<file path="config.mk">
export PLATFORM = asap7
export DESIGN_NAME = ram2bit_write_sequencer
export DESIGN_NICKNAME = d
export VERILOG_FILES = /design/src/rtl/ram2bit_write_sequencer.sv
export SDC_FILE = /design/constraint.sdc
export NUM_CORES = 1
export LEC_CHECK = 0
export ABC_AREA = 1
export ABC_CLOCK_PERIOD_IN_PS = 350
export BUFFER_PORTS_ARGS = -buffer_cell BUFx3_ASAP7_75t_R
export CORE_MARGIN = 1.5
export CORE_UTILIZATION = 62
export CORNER = TC
export DETAILED_ROUTE_END_ITERATION = 12
export GPL_TIMING_DRIVEN = 0
export PLACE_DENSITY = 0.86
export SETUP_SLACK_MARGIN = 30.0
export SLEW_MARGIN = 15
export SYNTH_ARGS = -nofsm -noshare
export SYNTH_HDL_FRONTEND = slang
export SYNTH_SLANG_ARGS = --single-unit
</file>
<file path="constraint.sdc">
# times in ps, capacitances in fF
create_clock -name Clock -period 350 [get_ports Clock]
set_input_delay 35 -clock Clock [delete_from_list [all_inputs] [get_ports Clock]]
set_output_delay 35 -clock Clock [all_outputs]
set_load 2 [all_outputs]
</file>
<file path="src/rtl/ram2bit_write_sequencer.sv">
// Byte-to-pixel write sequencer for the 2-bit frame store: unpacks each accepted
// byte into four 2-bit writes at consecutive, wrapping addresses.
module ram2bit_write_sequencer #(
    parameter int ADDR_WIDTH = 11,
    parameter int DEPTH      = 2048,
    parameter bit LSB_FIRST  = 1'b1
) (
    input  logic                  Clock,
    input  logic                  Reset,
    input  logic [7:0]            DataIn,
    input  logic                  DataValid,
    output logic                  DataReady,
    input  logic                  FrameStart,
    output logic [1:0]            DataInA,
    output logic [ADDR_WIDTH-1:0] AddressA,
    output logic                  WrA,
    output logic                  ClockEnA,
    output logic                  FrameDone,
    output logic                  Busy
);

    // state | meaning
    // IDLE  | no byte held, ready for a new byte
    // WRITE | issuing the four pairs of the latched byte
    typedef enum logic {IDLE, WRITE} state_t;

    localparam logic [ADDR_WIDTH-1:0] LAST = ADDR_WIDTH'(DEPTH - 1);

    state_t                  state, state_n;
    logic [ADDR_WIDTH-1:0]   ptr, ptr_n;
    logic [ADDR_WIDTH-1:0]   addr_q, addr_n;
    logic [7:0]              byte_q, byte_n;
    logic [1:0]              pair, pair_n;
    logic [1:0]              data_q, data_n;
    logic                    wr_q, wr_n;
    logic                    done_q, done_n;
    logic                    busy_q, busy_n;
    logic                    ready_q, ready_n;
    logic                    accept;

    function automatic logic [1:0] pick(input logic [7:0] b, input logic [1:0] k);
        logic [1:0] idx;
        idx = LSB_FIRST ? k : ~k;
        case (idx)
            2'd0:    pick = b[1:0];
            2'd1:    pick = b[3:2];
            2'd2:    pick = b[5:4];
            default: pick = b[7:6];
        endcase
    endfunction

    function automatic logic [ADDR_WIDTH-1:0] next_addr(input logic [ADDR_WIDTH-1:0] p);
        next_addr = (p == LAST) ? '0 : p + ADDR_WIDTH'(1);
    endfunction

    // The FrameStart mask is the only input reaching an output; it keeps a byte
    // offered alongside a restart from being handshaken and then dropped.
    assign DataReady = ready_q & ~FrameStart;
    assign accept    = DataValid & DataReady;

    assign DataInA   = data_q;
    assign AddressA  = addr_q;
    assign WrA       = wr_q;
    assign ClockEnA  = wr_q;
    assign FrameDone = done_q;
    assign Busy      = busy_q;

    always_comb begin
        state_n = state;
        ptr_n   = ptr;
        addr_n  = addr_q;
        byte_n  = byte_q;
        pair_n  = pair;
        data_n  = data_q;
        wr_n    = 1'b0;
        done_n  = 1'b0;
        busy_n  = 1'b0;
        ready_n = ready_q;

        if (FrameStart) begin
            state_n = IDLE;
            ptr_n   = '0;
            pair_n  = '0;
            ready_n = 1'b1;
        end else if (accept) begin
            state_n = WRITE;
            byte_n  = DataIn;
            wr_n    = 1'b1;
            addr_n  = ptr;
            data_n  = pick(DataIn, 2'd0);
            done_n  = (ptr == LAST);
            ptr_n   = next_addr(ptr);
            busy_n  = 1'b1;
            pair_n  = 2'd1;
            ready_n = 1'b0;
        end else if (state == WRITE && pair != 2'd0) begin
            wr_n    = 1'b1;
            addr_n  = ptr;
            data_n  = pick(byte_q, pair);
            done_n  = (ptr == LAST);
            ptr_n   = next_addr(ptr);
            busy_n  = 1'b1;
            pair_n  = pair + 2'd1;
            // Open the handshake during the last pair so the next byte follows with no bubble.
            ready_n = (pair == 2'd3);
        end else begin
            state_n = IDLE;
            ready_n = 1'b1;
        end
    end

    always_ff @(posedge Clock or posedge Reset) begin
        if (Reset) begin
            state   <= IDLE;
            ptr     <= '0;
            addr_q  <= '0;
            byte_q  <= '0;
            pair    <= '0;
            data_q  <= '0;
            wr_q    <= 1'b0;
            done_q  <= 1'b0;
            busy_q  <= 1'b0;
            ready_q <= 1'b0;
        end else begin
            state   <= state_n;
            ptr     <= ptr_n;
            addr_q  <= addr_n;
            byte_q  <= byte_n;
            pair    <= pair_n;
            data_q  <= data_n;
            wr_q    <= wr_n;
            done_q  <= done_n;
            busy_q  <= busy_n;
            ready_q <= ready_n;
        end
    end

endmodule

</file>
## Word-level counts from Yosys, hierarchy flattened

Cells that the tools add are included.

| cells by class | value |
|---|---|
| $add $sub $neg | 2 |
| multiplexer cells | 24 |
| equality and inequality tests | 5 |
| bitwise operators | 3 |
| reductions and logical operators | 7 |

Operators by type and width:

| cell | number |
|---|---|
| two-way mux 11 bit | 6 |
| two-way mux 1 bit | 12 |
| adder 11 x 1 -> 11 bit, second input constant | 1 |
| == test 11 bit, second input constant | 1 |
| two-way mux 2 bit | 5 |
| case mux 2 bit (3 select lines) | 1 |
| == test 2 bit, second input constant | 2 |
| AND reduction 2 bit | 2 |
| nonzero test 2 bit | 2 |
| != test 3 bit, second input constant | 1 |
| nonzero test 3 bit | 1 |
| adder 2 x 1 -> 2 bit, second input constant | 1 |
| AND 1 bit | 2 |
| == test 2 x 1 -> 1 bit, second input constant | 1 |
| logical NOT 2 bit | 1 |
| logical AND 1 bit | 1 |
| inverter 1 bit | 1 |

| storage, ports and cells | value |
|---|---|
| register bits | 38 |
| output and inout bits | 18 |
| logic and storage cells | 50 |
| bits of input ports | 12 |

## Longest topological paths before layout

Gate-level depths: netlist of run 1.

| depth | value |
|---|---|
| depth after elaboration | 5 |
| mapped depth | 8 |
| gate-level depth less buffers | 7 |

## Least setup slack after synthesis of run 1

Ideal clock, no wire load.

| timing path | value |
|---|---|
| path kind | reg2reg |
| from | register pair[1] |
| to | register done_q, in the netlist FrameDone |
| arrival | 218.8 ps |
| period minus slack after synthesis | 240.6 ps |
| cell stages (with the launch flop) | 7 |
| buffers on the path | 1 |
| slack | 109.4 ps |
| cells stage by stage | DFFASRHQNx1 NAND2x2 NAND2x1 AND2x4 INVx6 BUFx12f AND4x2 |

| on the way | value |
|---|---|
| cells in the longest elaborated chain, start to end | 5 |

RTL lines:

| element | RTL line | source |
|---|---|---|
| from (decl) | 33 | `logic [1:0] pair, pair_n;` |
| from (signal assigned) | 129 | `pair <= pair_n;` |
| nonzero test 2 bit | 96 | `end else if (state == WRITE && pair != 2'd0) begin` |
| logical AND 1 bit | 96 |  |
| two-way mux 1 bit | 96 |  |
| two-way mux 1 bit | 85 | `end else if (accept) begin` |
| two-way mux 1 bit | 80 | `if (FrameStart) begin` |
| net done_n | 36 | `logic done_q, done_n;` |
| to (signal assigned) | 132 | `done_q <= done_n;` |
| to (decl) | 36 |  |

The timed path passes the listed nets, and every way through them passes these cells.
A chain may end at the register's enable or synchronous reset.

## Worst setup path after layout of run 1

Ends and elaborated chain as after synthesis.

==> summary.md, run 1 <==
| Metric | Value |
|---|---|
| Synth warn | `1` |
| Clock skew | `~4.8 ps` |
| Crit path max-delay family | `simple AND/OR/NAND/NOR gates` |
| Port bufs | `29` |
| Setup TNS | `0 ps` |
| Diodes inserted | `0` |
| CTS sink count | `38` |
| Lkg Pwr | `roughly 25 nW` |
| CTS H-tree lvls | `2` |
| Pwr Density | `approximately 6400 mW/mm2` |
| Seq/Total Area, Yosys | `around half` |
| Gate Count Post-Synth | `~200` |
| Final nets | `291` |
| Root Driver | `BUFx2` |
| RSZ-0062 raised after global routing | `false` |
| Worst-path maximum fanout | `10` |
| Period minus WS final | `between 200 and 300 ps` |
| Max transition margin | `around half` |
| CTS tree | `built` |
| Worst setup SP type | `flip-flop` |
| Fin crit share | `between 70 and 80%` |
| Slowest-stage cell, CP | `DFFASRHQNx1` |
| Worst-Skew Late Latency | `between 50 and 60 ps` |
| Wire per inst | `around 1.5 um` |
| Total grt overflow | `0` |
| Worst Path Arrival | `slightly below 300 ps` |
| Routed wire length | `between 400 and 500 um` |
| Row Count | `24` |
| CP bufs+invs | `2` |
| CP endpoint kind | `flip-flop` |
| Routed Antenna Nets | `0` |
| Least-Margin Pin Slew | `about 160 ps` |
| Max Transition Viols Final | `0` |
| Fraction of layout cells with a size suffix above 1 | `roughly a quarter` |
| Drt via density | `5.81` |
| Fillers | `about 210` |
| Clk buf depth | `2` |
| Status | `finished clean` |
| Synth cell types | `26` |
| CTS resizes | `0` |
| Die ar. | `96.7 um2` |
| Top cells by area, synth | `DFFASRHQNx1 (50%), AO21x1 (6.3%), NOR2x1 (6.0%), OAI21x1 (5.6%), INVx1 (5.6%)` |
| Via total after detailed routing | `approximately 1,900` |
| Largest area contributor in the netlist | `DFFASRHQNx1` |
| Mean Syn Cell Area | `approximately 0.14 um2` |
| Synth-to-Final Area Change | `22.2%` |
| All-Layer GR Usage | `~6.5%` |
| Core area | `44.1 um2` |
| Hold Path Class | `in2reg` |
| Final Hold Viols | `0` |
| Max-Cap Viols | `0` |
| First-pass GRT wire length | `804 um` |
| Final setup viols | `0` |
| Max Clk Rate | `3810 MHz` |
| Iter 0 DRT Violations | `13` |
| Die Height | `approximately 9.8 um` |
| Num CTS Buffers | `5` |
| Drt pass-1 iters | `2` |
| Clk pin slew, worst setup/hold paths | `~32 ps` |
| DRC | `0` |
| CP Class | `reg2reg` |
| Initial core utilization | `approximately 66%` |
| Final non-filler cell total | `327` |
| CP required | `385 ps` |
| Synth top area share | `between 40% and 50%` |
| Register-to-register setup slack | `88 ps` |
| Chip Width | `between 9 and 10 um` |
| Most frequent cells in the layout | `DFFASRHQNx1 (38), TIEHIx1 (38), INVx1 (36), BUFx3 (30), AO21x1 (21)` |
| Peak VDD IR | `between 1500 and 2000 uV` |
| Synthesized cell area | `about 29 um2` |
| Top-level I/O count | `30` |
| Largest net degree at the start of global routing | `39` |
| CP cell instances | `NAND2x2, NAND2x1, AND2x4, INVx6, BUFx12f, AND4x2` |
| Placed Cells | `about 320` |
| RePlAce Congestion | `0.505` |
| Largest stage delay, worst path | `between 90 and 100 ps` |
| Synthesized flop and latch total | `38` |
| DP Wirelength | `374 um` |
| Vias in the first global route | `between 1,500 and 2,000` |
-- power breakdown --
part           internal, mW  leakage, nW  switching [mW]
clock network        0.0202        0.477          0.0377
logic                0.0287         18.6          0.0343
registers            0.0986         5.86         0.00741
total                 0.147         24.9          0.0794
-- final cells by class --
class	count	area, um2	area share (%)
Sequential cell	38	14.4	40.7
Multi-Input combinational cell	115	11.8	33.3
Timing Repair Buffer	34	2.90	8.19
Inverter	38	1.75	4.94
Tie cell	38	1.66	4.69
Tap cell	48	1.40	3.95
Buffer	9	1.01	2.84
Clock buffer	7	0.510	1.44
-- state kept, by name (all words and copies together) (netlist names) --
register   count
AddressA      11
Busy           1
DataInA        2
FrameDone      1
byte_q         8
pair           2
ptr           11
ready_q        1
state          1
-- worst reg2reg max path, delay by kind of cell, from the launching register on --
family,cells,stage delay [ps]
DFF,1,90
and+or+nand+nor,4,116
buffers and inverters,2,40
-- kinds of logic after synthesis --
kind of cell,share of synthesized area [%]
DFF,49.7
buffers and inverters,9.46
and+or+nand+nor,21.4
AOI/OAI and AO/OA,17.6
other,0.151
xor gates and xnor gates,1.66
-- repair_timing --
action | in CTS | in global routing
hold endpoints to repair | 5 | 0
hold buffers | 5 | 0
setup buffers | 0 | 0
-- per-stage QoR --
stage	utilization [%]	hold WS [ps]	total power, mW	area (um2)	setup slack, ps
after floorplan	-	42.9	0.155	30.6	109
after global placement	78.3	58.3	0.170	34.5	92.7
after detailed placement	78.3	58.5	0.171	34.5	93.5
after CTS	80.3	6.93	0.228	35.4	88.7
after global routing	80.3	2.74	0.236	35.4	78.7
final	80.3	8.01	0.227	35.4	87.8
-- Yosys cell counts --
| library cell | instances |
|---|---|
| INVx1 | 37 |
| NAND3x2 | 1 |
| AND4x2 | 1 |
| OAI21x1 | 14 |
| AND3x1 | 13 |
| AO22x2 | 4 |
| AOI21x1 | 6 |
| INVx6 | 1 |
| BUFx12f | 1 |
| OR3x1 | 4 |
| NOR2x1 | 20 |
| BUFx2 | 5 |
| BUFx3 | 1 |
| NAND2x2 | 3 |
| OAI22x1 | 1 |
| TIEHIx1 | 1 |
| XOR2x2 | 3 |
| OA21x2 | 2 |
| NOR3x1 | 1 |
| AO21x1 | 21 |
| BUFx6f | 2 |
| NOR2x2 | 1 |
| NAND2x1 | 17 |
| AND2x4 | 1 |
| AND2x2 | 2 |
| DFFASRHQNx1 | 38 |
-- per-layer routing --
metal / routed length (um) / up-vias / share of wire, % / GRT usage (%)
M5: 19 / 0 / 3.8 / 2.74
M1: - / 744 / - / -
M4: 41 / 17 / 8.2 / 2.40
M2: 199 / 1038 / 40 / 14.8
M3: 237 / 101 / 48 / 11.9
M6: 0 / 0 / 0 / 0
M7: 0 / - / 0 / 0
-- final timing paths --
check / cells after the start / start / endpoint
max in group asynchronous: 2 / Reset / AddressA[5]
max reg2reg: 6 / pair[1] / FrameDone
min: 3 / DataIn[6] / byte_q[6]
max: 6 / pair[1] / FrameDone
min reg2reg: 1 / byte_q[0] / byte_q[0]
min in group asynchronous: 2 / Reset / AddressA[7]
No activity file was read; power rests on OpenSTA's default activity.
==> run 2, diff against run 1 <==
--- a/config.mk
+++ b/config.mk
@@ -6,14 +6,14 @@
 export NUM_CORES = 1
 export LEC_CHECK = 0
 export ABC_AREA = 1
-export ABC_CLOCK_PERIOD_IN_PS = 350
+export ABC_CLOCK_PERIOD_IN_PS = 230
 export BUFFER_PORTS_ARGS = -buffer_cell BUFx3_ASAP7_75t_R
 export CORE_MARGIN = 1.5
-export CORE_UTILIZATION = 62
+export CORE_UTILIZATION = 52
 export CORNER = TC
 export DETAILED_ROUTE_END_ITERATION = 12
 export GPL_TIMING_DRIVEN = 0
-export PLACE_DENSITY = 0.86
+export PLACE_DENSITY = 0.77
 export SETUP_SLACK_MARGIN = 30.0
 export SLEW_MARGIN = 15
 export SYNTH_ARGS = -nofsm -noshare
==> constraint.sdc (replaced) <==
# times in ps, capacitances in fF
create_clock -name Clock -period 230 [get_ports Clock]
set_input_delay 23 -clock Clock [delete_from_list [all_inputs] [get_ports Clock]]
set_output_delay 23 -clock Clock [all_outputs]
set_load 2 [all_outputs]
==> run 2 against run 1 <==
Hold slack got worse by 5.6 ps. First-iteration DRC count rose to 3.5 times the previous value. Critical path depth rose by 1. Count of clock-buffer cells in the layout rose by 1. Power rose by 80%. Sequential share of layout area fell by 5.2 points. Utilization fell by 5.7 points. Register-to-register slack got worse by 86 ps. Fmax rose by 15%. Via count rose by 9.8%. Final cell count rose by 12%. Setup slack got worse by 86 ps. Critical endpoint unchanged. Largest power group unchanged.
==> summary.md, run 2 (same netlist as run 1, synthesis figures left out) <==
| Metric | Value |
|---|---|
| Initial core utilization | `roughly 53%` |
| Total grt overflow | `0` |
| Largest stage delay, worst path | `about 67 ps` |
| Design Area, Final | `a little over 40 um2` |
| Root Driver | `BUFx2` |
| Worst-path maximum fanout | `6` |
| Reg2Reg Launch Point | `pair[0]` |
| Most frequent cells in the layout | `BUFx3 (46), DFFASRHQNx1 (38), TIEHIx1 (38), INVx1 (30)` |
| Chip Width | `10.5 um` |
| Final Hold Viols | `0` |
| Least-Margin Pin Slew | `around 70 ps` |
| Fillers | `259` |
| Stages on worst setup path | `7` |
| Placed cell area | `approximately 35 um2` |
| Core area | `approximately 54 um2` |
| Crit path max-delay family | `simple AND/OR/NAND/NOR gates` |
| Final setup viols | `0` |
| Drt pass-1 iters | `4` |
| FF-to-FF End | `FrameDone` |
| RePlAce Congestion | `0.547` |
| Port bufs | `29` |
| GR Layer Usage M3 | `approximately an eighth` |
| Gr busiest metal | `M2` |
| Slowest-stage cell, CP | `DFFASRHQNx1` |
| CP Class | `reg2reg` |
| Worst setup SP type | `flip-flop` |
| CP cell instances | `BUFx6f, NAND2x2, NAND2x2, AND2x6, INVx6, BUFx12f, AND4x2` |
| Hold Worst Slack | `2.39 ps` |
| Largest net degree at the start of global routing | `25` |
| Worst Path Arrival | `265 ps` |
| Sink of the worst hold path | `byte_q[6]` |
| Final nets | `approximately 320` |
| Max Clk Rate | `4390 MHz` |
| Pwr Density | `10,100 mW/mm2` |
| Die Height | `around 10 um` |
| Clk pwr share | `29.7%` |
| CP required | `around 270 ps` |
| CP endpoint kind | `flip-flop` |
| Num CTS Buffers | `5` |
| Fin crit share | `99.1%` |
| Max Transition Viols Final | `0` |
| Vias in the first global route | `between 1,500 and 2,000` |
| Cell-internal power | `0.274 mW` |
| DP Wirelength | `roughly 380 um` |
| R2R cell count | `7` |
| Net Switching | `0.136 mW` |
| Top-level I/O count | `30` |
| Worst Hold Launch | `DataValid` |
| Via total after detailed routing | `about 2,100` |
| Clock skew | `~5.9 ps` |
| Routed wire length | `between 500 and 600 um` |
| Crit-path most repeated cell | `NAND2x2` |
| Max transition margin | `77.8%` |
| Lkg Pwr | `around 33 nW` |
| RSZ-0062 raised after global routing | `true` |
| Sequential power share | `between 30 and 40%` |
| Fraction of layout cells with a size suffix above 1 | `approximately two fifths` |
| CTS H-tree lvls | `2` |
| Row Count | `27` |
| Fin util | `between 70% and 80%` |
| Hold-critical path depth | `3` |
| Diodes inserted | `0` |
| Most common cell after layout, fill and taps aside | `BUFx3` |
| Register-to-register setup slack | `2 ps` |
| M4 usage | `roughly 2.1%` |
| First-pass GRT wire length | `about 900 um` |
| Routed Antenna Nets | `0` |
| CTS tree | `built` |
| All-Layer GR Usage | `roughly 6.3%` |
| Status | `finished clean` |
| GR Layer Usage M2 | `~14%` |
| Clk pin slew, worst setup/hold paths | `between 30 and 40 ps` |
| CTS sink count | `38` |
| Net Sw Frac | `between 30% and 40%` |
| Iter 0 DRT Violations | `45` |
| Clk buf depth | `2` |
| Peak VDD IR | `roughly 2900 uV` |
| Worst-Skew Late Latency | `approximately 53 ps` |
| Hold Path Class | `in2reg` |
| Period minus WS final | `228 ps` |
| Max-Cap Viols | `0` |
| Drt via density | `between 5 and 6` |
| CP bufs+invs | `3` |
| Wire per inst | `between 1.5 and 2 um` |
| Die ar. | `between 100 and 150 um2` |
| DRC | `0` |
| Synth-to-Final Area Change | `40.0%` |
| Comb power frac | `30.9%` |
-- run 2: worst reg2reg max path, delay by kind of cell, from the launching register on --
| family | cells | stage delay (ps) |
|---|---|---|
| AND/OR/NAND/NOR | 4 | 89 |
| flip-flops | 1 | 67 |
| buffers and inverters | 3 | 57 |
-- run 2: layer usage --
layer,wire (um),share of wire (%)
M7,0,0
M6,0,0
M5,25,4.4
M4,41,7.2
M3,284,50
M2,220,38
-- run 2: worst max path at each step --
stage / slack, ps / from / to
after floorplan: -10 / pair[1] / FrameDone
after global placement: -26 / pair[1] / FrameDone
after detailed placement: -27 / pair[1] / FrameDone
after CTS: 7 / pair[0] / ptr[4]
after global routing: -2 / pair[0] / FrameDone
final: 2 / pair[0] / FrameDone
-- run 2: layout make-up --
type / count / area, um2 / share of cell area (%)
tie cells: 38 / 1.66 / 4.10
clock buffers: 8 / 0.816 / 2.01
multi-input cells: 115 / 12.5 / 30.7
well taps: 54 / 1.57 / 3.88
inverters: 38 / 1.85 / 4.57
repair buffers: 66 / 6.62 / 16.3
flip-flops and latches: 38 / 14.4 / 35.5
plain buffers: 9 / 1.18 / 2.91
-- run 2: per-stage QoR --
stage / setup TNS (ps) / cells / worst slack, ps / power (mW)
finish: 0 / 366 / 2.11 / 0.409
global route: -3.51 / 366 / -2.02 / 0.424
CTS: 0 / 363 / 7.25 / 0.398
detailed placement: -287 / 322 / -26.6 / 0.263
global placement: -262 / 321 / -25.6 / 0.260
floorplan: -34.9 / 238 / -10.4 / 0.237
-- run 2: timing repair --
action,in CTS,in global routing
resized for setup,10,24
hold endpoints to repair,22,1
cloned,2,0
setup buffers,18,2
hold buffers,13,1
setup endpoints to repair,39,40
pin swaps,6,7
-- run 2: power groups by stage --
| stage | Sequential (mW) | Clock [mW] | Combinational, mW |
|---|---|---|---|
| final | 0.162 | 0.121 | 0.126 |
| after global routing | 0.162 | 0.130 | 0.132 |
| after CTS | 0.160 | 0.122 | 0.116 |
| after detailed placement | 0.166 | 0 | 0.0970 |
| after global placement | 0.165 | 0 | 0.0946 |
| after floorplan | 0.164 | 0 | 0.0724 |
